==> config.mk <==
export PLATFORM = asap7
export DESIGN_NAME = pipe_stage_reg
export DESIGN_NICKNAME = d
export VERILOG_FILES = /design/src/rtl/pipe_pkg.sv /design/src/rtl/pipe_sat_cnt.sv /design/src/rtl/pipe_stage_reg.sv
export SDC_FILE = /design/constraint.sdc
export NUM_CORES = 1
export LEC_CHECK = 0
export BUFFER_PORTS_ARGS = -buffer_cell BUFx2_ASAP7_75t_R
export CAP_MARGIN = 10
export CORE_UTILIZATION = 45
export CORNER = BC
export CTS_CLUSTER_DIAMETER = 30
export DETAILED_ROUTE_END_ITERATION = 16
export GPL_TIMING_DRIVEN = 1
export PLACE_DENSITY = 0.69
export SKIP_CTS_REPAIR_TIMING = 1
export SYNTH_ARGS = -nofsm -noshare
export SYNTH_HDL_FRONTEND = slang
export SYNTH_SLANG_ARGS = --single-unit
==> constraint.sdc <==
# times in ps, capacitances in fF
create_clock -name clk_i -period 210 [get_ports clk_i]
set_clock_uncertainty 15 [all_clocks]
set_input_delay 63 -clock clk_i [delete_from_list [all_inputs] [get_ports clk_i]]
set_output_delay 63 -clock clk_i [all_outputs]
set_load 0.5 [all_outputs]
==> src/rtl/pipe_pkg.sv <==
// pipe_pkg
// Shared constants and beat type for the CPU pipeline-stage registers.
// NOP_INSN is the canonical RISC-V "addi x0, x0, 0" used as the flush bubble.
// Optional feature macro used by the stage register: PIPE_STAGE_PERF_EN.

package pipe_pkg;

  // Canonical no-op instruction word inserted on flush
  localparam logic [31:0] NOP_INSN = 32'h0000_0013;

  // Default widths for a stage register instance
  localparam int DEF_DATA_W     = 32;
  localparam int DEF_PC_W       = 32;
  localparam int DEF_STALL_SRCS = 2;
  localparam int DEF_CNT_W      = 16;

  // One stored beat at default widths: payload, PC, occupancy and bubble flag
  typedef struct packed {
    logic [DEF_DATA_W-1:0] data;
    logic [DEF_PC_W-1:0]   pc;
    logic                  valid;
    logic                  bubble;
  } stage_beat_t;

endpackage : pipe_pkg

==> src/rtl/pipe_sat_cnt.sv <==
// pipe_sat_cnt
// Saturating up-counter with synchronous clear and count enable.
// Once it reaches all-ones it stays there until cleared.

module pipe_sat_cnt
  import pipe_pkg::*;
#(
  parameter int CNT_W = DEF_CNT_W
) (
  input  logic             clk_i,
  input  logic             clr_i,
  input  logic             en_i,
  output logic [CNT_W-1:0] cnt_o
);

  logic [CNT_W-1:0] cnt_q;
  logic [CNT_W-1:0] cnt_d;

  // Next count: step by one when enabled unless already saturated
  always_comb begin
    cnt_d = cnt_q;
    if (en_i && (cnt_q != {CNT_W{1'b1}})) begin
      cnt_d = cnt_q + CNT_W'(1);
    end
  end

  // Count register with synchronous clear
  always_ff @(posedge clk_i) begin
    if (clr_i) begin
      cnt_q <= '0;
    end else begin
      cnt_q <= cnt_d;
    end
  end

  assign cnt_o = cnt_q;

endmodule : pipe_sat_cnt

==> src/rtl/pipe_stage_reg.sv <==
// pipe_stage_reg
// Handshaked pipeline-stage register placed between every pair of CPU stages.
// An output register (OUT) feeds the next stage; a one-beat skid register
// (SKID) absorbs the beat that arrives while OUT is blocked, which lets
// up_ready_o come straight from a flop. Any stall source or a low dn_ready_i
// holds OUT; flush replaces OUT with a bubble and empties SKID.
// Optional feature macro: PIPE_STAGE_PERF_EN adds saturating stall and flush
// counters on stall_cnt_o / flush_cnt_o.

module pipe_stage_reg
  import pipe_pkg::*;
#(
  parameter int                DATA_W     = DEF_DATA_W,
  parameter int                PC_W       = DEF_PC_W,
  parameter int                STALL_SRCS = DEF_STALL_SRCS,
  parameter logic [DATA_W-1:0] BUBBLE     = DATA_W'(NOP_INSN),
  parameter int                CNT_W      = DEF_CNT_W
) (
  input  logic                  clk_i,
  input  logic                  rst_i,
  input  logic                  up_valid_i,
  output logic                  up_ready_o,
  input  logic [DATA_W-1:0]     data_i,
  input  logic [PC_W-1:0]       pc_i,
  input  logic [STALL_SRCS-1:0] stall_i,
  input  logic                  flush_i,
  output logic                  dn_valid_o,
  input  logic                  dn_ready_i,
  output logic [DATA_W-1:0]     data_o,
  output logic [PC_W-1:0]       pc_o,
  output logic                  bubble_o
`ifdef PIPE_STAGE_PERF_EN
  ,
  output logic [CNT_W-1:0]      stall_cnt_o,
  output logic [CNT_W-1:0]      flush_cnt_o
`endif
);

  // Same shape as pipe_pkg::stage_beat_t, sized by this instance's parameters
  typedef struct packed {
    logic [DATA_W-1:0] data;
    logic [PC_W-1:0]   pc;
    logic              valid;
    logic              bubble;
  } beat_t;

  beat_t out_q;
  beat_t out_d;
  beat_t skid_q;
  beat_t skid_d;
  logic  up_ready_q;
  logic  up_ready_d;

  logic  adv;
  logic  consume;
  logic  acc;

  // Handshake terms: the output may advance only when downstream is ready
  // and no stall source is asserted
  always_comb begin
    adv     = dn_ready_i & ~(|stall_i);
    consume = out_q.valid & adv;
    acc     = up_valid_i & up_ready_q;
  end

  // Next state of OUT and SKID; flush beats normal flow, and an accepted beat
  // during flush is intentionally dropped
  always_comb begin
    out_d  = out_q;
    skid_d = skid_q;
    if (flush_i) begin
      skid_d.valid  = 1'b0;
      out_d.data    = BUBBLE;
      out_d.valid   = 1'b1;
      out_d.bubble  = 1'b1;
    end else if (!out_q.valid || consume) begin
      if (skid_q.valid) begin
        out_d.data   = skid_q.data;
        out_d.pc     = skid_q.pc;
        out_d.valid  = 1'b1;
        out_d.bubble = 1'b0;
        skid_d.valid = 1'b0;
      end else if (acc) begin
        out_d.data   = data_i;
        out_d.pc     = pc_i;
        out_d.valid  = 1'b1;
        out_d.bubble = 1'b0;
      end else begin
        out_d.valid  = 1'b0;
        out_d.bubble = 1'b0;
      end
    end else if (acc) begin
      skid_d.data   = data_i;
      skid_d.pc     = pc_i;
      skid_d.valid  = 1'b1;
      skid_d.bubble = 1'b0;
    end
    up_ready_d = ~skid_d.valid;
  end

  // Stage state registers; ready comes from its own flop so upstream sees a
  // clean registered signal
  always_ff @(posedge clk_i) begin
    if (rst_i) begin
      out_q      <= '0;
      skid_q     <= '0;
      up_ready_q <= 1'b1;
    end else begin
      out_q      <= out_d;
      skid_q     <= skid_d;
      up_ready_q <= up_ready_d;
    end
  end

  assign up_ready_o = up_ready_q;
  assign dn_valid_o = out_q.valid;
  assign data_o     = out_q.data;
  assign pc_o       = out_q.pc;
  assign bubble_o   = out_q.bubble;

`ifdef PIPE_STAGE_PERF_EN
  logic stall_evt;
  logic flush_evt;

  // A stall cycle is one where a valid beat sits in OUT but cannot leave
  always_comb begin
    stall_evt = out_q.valid & ~adv;
    flush_evt = flush_i;
  end

  pipe_sat_cnt #(
    .CNT_W(CNT_W)
  ) u_stall_cnt (
    .clk_i (clk_i),
    .clr_i (rst_i),
    .en_i  (stall_evt),
    .cnt_o (stall_cnt_o)
  );

  pipe_sat_cnt #(
    .CNT_W(CNT_W)
  ) u_flush_cnt (
    .clk_i (clk_i),
    .clr_i (rst_i),
    .en_i  (flush_evt),
    .cnt_o (flush_cnt_o)
  );
`endif

endmodule : pipe_stage_reg
==> flow_metrics.tcl, run 1 <==
set metrics [dict create \
    worstMarginPinSlew_ps 60.3 \
    crit_path_start_kind "flip-flop" \
    wl_m4_microns 199 \
    grt_usage_pct 9.01 \
    switching_share_pct 25.0 \
    post-dp-hpwl_microns 1440 \
    placedCellCount 1018 \
    vdd_drop_max_mv 6.58 \
    drt_first_pass_iters 4 \
    layout.cells.non_filler 1052 \
    ys_top_cells_by_area "DFFHQNx1, OR3x1, OA211x2" \
    relSlewSlack_pct 81.1 \
    htree_levels 4 \
    fin_ws_ps 2.58 \
    wl_microns 2090 \
    antennaDiodeCount 0 \
    r2r_cells 5 \
    switching_power_w 0.000616 \
    fmax_mhz 4820 \
    nets 1002 \
    die_area_sq_um 280 \
    rr_endpoint "skid_q[53]$_SDFFE_PP0P_" \
    die_height_microns 16.7 \
    synth-warning-count 1 \
    routed.top_layer "M5" \
    hold_viol 0 \
    grt_max_degree 46 \
    routedWlPerCell_microns 1.99 \
    syn_inst 815 \
    layout_commonest_cell "BUFx2" \
    syn2layout_area_growth_pct 17.3 \
    synthDistinctLibCells 24 \
    clkPwrFrac_pct 42.7 \
    routabilityCongestion 0.542 \
    p_leak_nw 74.3 \
    die_w_microns 16.7 \
    path_class "flip-flop to output pin" \
    fp-row-count 54 \
    grt.overflow.total 0 \
    total_power_w 0.00247 \
    io_buffers 137 \
    finalSetupViolCount 0 \
    avgSynthCellArea_sq_um 0.120 \
    path_max_fanout 3 \
    syn_nets 886 \
    ant_nets 0 \
    drtIter0Drc 201 \
    syn_area_sq_um 97.7 \
    hold_path_class "input port to flip-flop" \
    r2r-start "up_ready_o$_SDFF_PP1_" \
    cts_made_buffers 17 \
    power.density_mw_per_mm2 21500 \
    cts-root-buf "BUFx4" \
    clkLatencyLatePin_ps 61 \
    drt-m2-wl_microns 856 \
    route.detailed.drc 0 \
    dp_slack_ps -9.96 \
    ios 138 \
    grt_first_pass_wirelength_microns 3320 \
    crit_arrival_ps 129 \
    cap_viol_max_count 0 \
    cp.required_ps 132 \
    min_to "pc_o[8]$_SDFFE_PP0P_" \
    slew_viol_final 0 \
    clockBufferDepth 2 \
    ys_ff_latch 132 \
    m3_length_microns 964 \
    core_sq_um 214 \
    hold_path_depth 3 \
    finalCritPeriodShare_pct 98.8 \
    cts_sinks 132 \
    vias 7419 \
    combinationalPowerShare_pct 15.3 \
    rsz0062_at_grt "yes" \
    ff2ff_setup_slack_ps 23 \
    p_seq_share_pct 42.1 \
    worstSetupEndpointType "output pin" \
    grt_pass1_vias 6828 \
    initial_core_util_pct 45.6 \
    final_cell_mix "BUFx2, INVx1, DFFHQNx1" \
    clk_pin_slew_worst_paths_ps 11 \
    fin_crit_ps 207 \
    via_per_inst 7.05 \
    p_int_w 0.00185 \
    drive_gt1_share_pct 40.1 \
    synth_top_area_cell "DFFHQNx1" \
    yosysTopAreaCellShare_pct 39.4 \
    min-delay-start "rst_i" \
    status "complete, no violations" \
    cts_tree "done" \
    yosysSeqAreaShare_pct 39.4 \
]
state kept, by name, summed over array words and instances (netlist names):
| signal | count |
|---|---|
| skid_q | 65 |
| up_ready_o | 1 |
| dn_valid_o | 1 |
| bubble_o | 1 |
| data_o | 32 |
| pc_o | 32 |
per-layer routing:
| layer | GRT usage, % | up-vias |
|---|---|---|
| M7 | 0 | - |
| M6 | 0 | 0 |
| M5 | 2.61 | 0 |
| M4 | 2.73 | 86 |
| M3 | 17.2 | 439 |
| M2 | 21.7 | 3925 |
| M1 | - | 2969 |
stage by stage:
stage	hold slack [ps]	setup TNS, ps	util, %	cell area [sq um]
final	11.9	0	53.6	115
after floorplan	29.4	0	-	97.7
after global routing	10.0	-3.72	53.6	115
after global placement	30.2	-495	51.0	109
after detailed placement	30.5	-500	51.0	109
after CTS	8.84	-4.86	53.5	114
cells in the mapped netlist, drive strengths merged:
| cell | n |
|---|---|
| INV | 138 |
| DFFHQN | 132 |
| OR3 | 102 |
| BUF | 81 |
| OA211 | 64 |
| OA21 | 62 |
| NAND2 | 61 |
| AO21 | 33 |
| OAI21 | 33 |
| OR2 | 33 |
| OR5 | 32 |
| AOI21 | 29 |
| NOR2 | 4 |
| AND4 | 3 |
| OR4 | 3 |
| AND2 | 2 |
| AND3 | 1 |
| AO31 | 1 |
| OA31 | 1 |
cell type report:
type                       instances  area (sq um)
sequential                       132          38.5
timing repair buffer             178          15.0
inverter                         138          6.07
clock inverter                     5         0.394
multi-input combinational        464          46.6
clock buffer                      27          4.96
fill                            1137          99.5
tap                              108          3.15
worst max path at each step:
stage	cells past startpoint	from	endpoint
floorplan	6	up_valid_i	pc_o[30]$_SDFFE_PP0P_
global route	2	up_ready_o$_SDFF_PP1_	up_ready_o
CTS	2	up_ready_o$_SDFF_PP1_	up_ready_o
finish	2	up_ready_o$_SDFF_PP1_	up_ready_o
detailed placement	6	up_valid_i	skid_q[54]$_SDFFE_PP0P_
global placement	6	up_valid_i	skid_q[54]$_SDFFE_PP0P_
critical path: stages, from the launching register on:
cell	delay, ps
DFFHQNx1	41
INVx1	13
BUFx3	14
cell families after synthesis:
family | count (synthesis) | synth area share (%)
and+or+nand+nor | 241 | 22.7
DFF | 132 | 39.4
buffers and inverters | 219 | 13.0
AOI/OAI and AO/OA | 223 | 24.9
power groups by stage:
stage	sequential, W	combinational (W)	clock (W)
finish	0.00104	0.000376	0.00105
floorplan	0.00106	0.000281	0
CTS	0.00104	0.000376	0.00106
global placement	0.00107	0.000375	0
global route	0.00104	0.000394	0.00109
detailed placement	0.00107	0.000375	0
Note: power is estimated with default switching activity, not from simulation.
==> run 2, diff against run 1 <==
--- a/config.mk
+++ b/config.mk
@@ -9,6 +9,7 @@
 export CAP_MARGIN = 10
 export CORE_UTILIZATION = 45
 export CORNER = BC
+export CTS_BUF_LIST = BUFx8_ASAP7_75t_R
 export CTS_CLUSTER_DIAMETER = 30
 export DETAILED_ROUTE_END_ITERATION = 16
 export GPL_TIMING_DRIVEN = 1
==> flow_metrics.tcl, run 2 (same netlist as run 1, synthesis figures left out) <==
set metrics [dict create \
    clockBufferDepth 2 \
    wl_microns 2080 \
    grt.overflow.total 0 \
    tns_ps 0 \
    power.density_mw_per_mm2 19900 \
    cts_made_buffers 17 \
    vdd_drop_max_mv 5.76 \
    antennaDiodeCount 0 \
    largest_reg_flops 65 \
    die_height_microns 16.7 \
    nets 1000 \
    slew_viol_final 0 \
    hold_viol 0 \
    htree_levels 4 \
    core_sq_um 214 \
    finalCritPeriodShare_pct 94.6 \
    rsz0062_at_grt "no" \
    grt_first_pass_wirelength_microns 3320 \
    fin_ws_ps 11.2 \
    io_buffers 137 \
    status "complete, no violations" \
    final_cell_mix "INVx1, BUFx2, DFFHQNx1" \
    route.detailed.drc 0 \
    cts-root-buf "BUFx8" \
    fin_crit_ps 199 \
    utilization_pct 53.0 \
    dp_slack_ps -9.96 \
    p_leak_nw 72.8 \
    clk_pin_slew_worst_paths_ps 12 \
    path_max_fanout 4 \
    routabilityCongestion 0.542 \
    grt_pass1_vias 6809 \
    grt_usage_pct 9.05 \
    ios 138 \
    cts_sinks 132 \
    hold_path_class "input port to flip-flop" \
    filler_cell_count 1150 \
    clkLatencyLatePin_ps 47 \
    registers.top_by_ff_count "skid_q" \
    post-dp-hpwl_microns 1440 \
    fp-row-count 54 \
    relSlewSlack_pct 81.0 \
    fmax_mhz 5030 \
    path_class "flip-flop to output pin" \
    crit_path_start_kind "flip-flop" \
    crit_arrival_ps 121 \
    die_w_microns 16.7 \
    cts_tree "done" \
    path_cells "INVx1 > BUFx2" \
    drive_gt1_share_pct 39.7 \
    finalSetupViolCount 0 \
    worstSetupEndpointType "output pin" \
    initial_core_util_pct 45.6 \
    slowest_stage "DFFHQNx1" \
    cap_viol_max_count 0 \
    ant_nets 0 \
    drt_first_pass_iters 4 \
    syn2layout_area_growth_pct 16.2 \
    cp.required_ps 132 \
    vias 7409 \
    routedWlPerCell_microns 1.98 \
    worstMarginPinSlew_ps 60.7 \
    layout_commonest_cell "INVx1" \
    slowest_delay_ps 45 \
    die_area_sq_um 280 \
    via_per_inst 7.06 \
    drtIter0Drc 212 \
    grt_max_degree 46 \
]
run 2: cell type report:
type / count / area, sq um / area share (%)
Inverter: 138 / 6.07 / 5.34
Multi-Input combinational cell: 464 / 46.6 / 41.0
Tap cell: 108 / 3.15 / 2.77
Sequential cell: 132 / 38.5 / 33.9
Timing Repair Buffer: 176 / 14.9 / 13.1
Clock inverter: 11 / 0.729 / 0.642
Clock buffer: 21 / 3.67 / 3.24
run 2: worst max-delay path, delay by kind of cell, from the launching register on:
kind	cells	cell delay (ps)
buf+inv	2	29
flops	1	45
run 2: worst paths after layout:
kind,from,end,slack (ps),cells after the start
min reg2reg,data_o[27]$_SDFFE_PP0P_,data_o[27]$_SDFFE_PP0P_,31,2
max reg2reg,skid_q[1]$_SDFF_PP0_,pc_o[31]$_SDFFE_PP0P_,23,5
min,rst_i,pc_o[8]$_SDFFE_PP0P_,27,3
max,up_ready_o$_SDFF_PP1_,up_ready_o,11,2
run 2: power by group:
part	leakage, nW	total [W]	switching [W]	internal, W
clock network	3.65	0.000850	0.000380	0.000470
registers	21.7	0.00104	0.0000243	0.00101
logic	47.5	0.000375	0.000193	0.000182
run 2: layer usage:
metal | wire length, microns | global-route usage (%) | share of wire, %
M2 | 849 | 21.6 | 41
M3 | 959 | 17.2 | 46
M4 | 202 | 2.86 | 9.7
M5 | 72 | 2.74 | 3.5
M6 | 0 | 0 | 0
M7 | 0 | 0 | 0
run 2: metrics by stage:
stage | hold slack, ps | power [W] | area [sq um] | std cells
2_1_floorplan | 29.4 | 0.00134 | 97.7 | 815
3_3_place_gp | 30.2 | 0.00144 | 109 | 1018
3_5_place_dp | 30.5 | 0.00144 | 109 | 1018
4_1_cts | 26.2 | 0.00227 | 114 | 1050
5_1_grt | 25.6 | 0.00232 | 114 | 1050
6_report | 27.0 | 0.00226 | 114 | 1050
==> run 3, diff against run 2 <==
--- a/config.mk
+++ b/config.mk
@@ -13,7 +13,7 @@
 export CTS_CLUSTER_DIAMETER = 30
 export DETAILED_ROUTE_END_ITERATION = 16
 export GPL_TIMING_DRIVEN = 1
-export PLACE_DENSITY = 0.69
+export PLACE_DENSITY = 0.71
 export SKIP_CTS_REPAIR_TIMING = 1
 export SYNTH_ARGS = -nofsm -noshare
 export SYNTH_HDL_FRONTEND = slang
==> constraint.sdc (replaced) <==
# times in ps, capacitances in fF
create_clock -name clk_i -period 165 [get_ports clk_i]
set_clock_uncertainty 15 [all_clocks]
set_input_delay 49.5 -clock clk_i [delete_from_list [all_inputs] [get_ports clk_i]]
set_output_delay 49.5 -clock clk_i [all_outputs]
set_load 0.5 [all_outputs]
==> flow_metrics.tcl, run 3 (same netlist as run 1, synthesis figures left out) <==
set metrics [dict create \
    clockBufferDepth 2 \
    syn2layout_area_growth_pct 26.2 \
    routabilityCongestion 0.541 \
    final_cell_mix "INVx1, DFFHQNx1, OR3x1" \
    hold_path_class "input port to flip-flop" \
    path_class "flip-flop to flip-flop" \
    crit_path_start_kind "flip-flop" \
    power.density_mw_per_mm2 24000 \
    ios 138 \
    slowest_delay_ps 46 \
    fp-row-count 54 \
    cp_top_family "compound AO/OA/AOI/OAI gates" \
    io_buffers 137 \
    critPathLaunch "dn_valid_o$_SDFFE_PP0P_" \
    cts_sinks 132 \
    dp_slack_ps -41.8 \
    cp.required_ps 194 \
    registers.top_by_ff_count "skid_q" \
    layout_commonest_cell "INVx1" \
    drt_first_pass_iters 4 \
    routedWlPerCell_microns 2.05 \
    finalSetupViolCount 197 \
    antennaDiodeCount 0 \
    clkLatencyLatePin_ps 47 \
    p_int_w 0.00219 \
    worstSetupEndpointType "flip-flop" \
    fin_ws_ps -24.1 \
    wl_microns 2260 \
    post-dp-hpwl_microns 1480 \
    cp_common_cell "BUFx6f" \
    switching_power_w 0.000779 \
    vdd_drop_max_mv 6.67 \
    grt_usage_pct 9.17 \
    switching_share_pct 26.3 \
    combinationalPowerShare_pct 19.1 \
    ant_nets 0 \
    crit_arrival_ps 218 \
    cts_made_buffers 17 \
    p_leak_nw 88.3 \
    die_w_microns 16.7 \
    rsz0062_at_grt "yes" \
    drtIter0Drc 178 \
    cap_viol_max_count 0 \
    clkPwrFrac_pct 36.4 \
    grt.overflow.total 0 \
    tns_ps -2537 \
    largest_reg_flops 65 \
    grt_pass1_vias 6895 \
    grt_max_degree 39 \
    fin_crit_ps 189 \
    die_area_sq_um 280 \
    hold_ws_ps 22.6 \
    vias 7639 \
    finalCritPeriodShare_pct 115 \
    die_height_microns 16.7 \
    violations "negative setup slack" \
    p_seq_share_pct 44.6 \
    grt_first_pass_wirelength_microns 3350 \
    path_max_fanout 7 \
    r2r-start "dn_valid_o$_SDFFE_PP0P_" \
    worstMarginPinSlew_ps 42.5 \
    fmax_mhz 5290 \
    route.detailed.drc 0 \
    hold_viol 0 \
    path_buf_inv 3 \
    min-delay-start "data_i[6]" \
    cts-root-buf "BUFx8" \
    relSlewSlack_pct 86.7 \
    cts_tree "done" \
    initial_core_util_pct 45.6 \
    slew_viol_final 0 \
    via_per_inst 6.93 \
    slowest_stage "DFFHQNx1" \
    status "finished, violations left" \
    filler_cell_count 1153 \
    nets 1052 \
    drive_gt1_share_pct 43.7 \
    clk_pin_slew_worst_paths_ps 13 \
    path_cells "AO31x2 > BUFx6f > NOR2x2 > BUFx6f > BUFx6f > OA211x2" \
    core_sq_um 214 \
    htree_levels 4 \
]
[run 3: changes by cell type in the layout (fill, tap and decap cells not counted), moves of 4 or more]
cell     change
BUFx12f     +17
BUFx2       -65
BUFx3       +82
BUFx6f      +16
INVx1        -6
INVx2        +4
[run 3: power by group through the flow]
stage                     logic, W  clock network (W)  registers (W)
after detailed placement  0.000491                  0        0.00136
after floorplan           0.000379                  0        0.00135
final                     0.000566            0.00108        0.00132
after global placement    0.000489                  0        0.00136
after global routing      0.000589            0.00112        0.00132
after CTS                 0.000492            0.00108        0.00132
[run 3: metrics by stage]
step | cell area, sq um | util, % | power (W) | cells
CTS | 116 | 54.0 | 0.00290 | 1068
global route | 123 | 57.6 | 0.00304 | 1102
detailed placement | 111 | 52.0 | 0.00185 | 1036
floorplan | 99.7 | - | 0.00173 | 815
global placement | 111 | 52.0 | 0.00185 | 1036
finish | 123 | 57.6 | 0.00297 | 1102
[run 3: cell type report]
| class | count | area [sq um] | area share, % |
|---|---|---|---|
| clock buffer | 21 | 3.67 | 2.98 |
| clock inverter | 11 | 0.729 | 0.591 |
| inverter | 138 | 6.21 | 5.04 |
| multi-input combinational | 464 | 46.7 | 37.9 |
| sequential | 132 | 38.5 | 31.2 |
| tap | 108 | 3.15 | 2.55 |
| timing repair buffer | 228 | 24.3 | 19.7 |
[run 3: per-layer routing]
layer | GRT usage, % | routed length [microns] | vias up | share of wire [%]
M4 | 3.02 | 228 | 87 | 10
M7 | 0 | 0 | - | 0
M6 | 0 | 0 | 0 | 0
M1 | - | - | 3069 | -
M2 | 22.5 | 920 | 4023 | 41
M5 | 2.62 | 71 | 0 | 3.1
M3 | 16.9 | 1040 | 460 | 46
[run 3: tightest hold or removal path, cell delays in order]
cell and delay (ps):
BUFx2 11, OR3x1 9, OA211x2 16
[run 3: final timing paths]
kind,slack (ps),to,cells past startpoint
max reg2reg,-24,skid_q[60]$_SDFFE_PP0P_,6
max,-24,skid_q[60]$_SDFFE_PP0P_,6
min,23,skid_q[40]$_SDFFE_PP0P_,3
min reg2reg,31,data_o[2]$_SDFFE_PP0P_,2
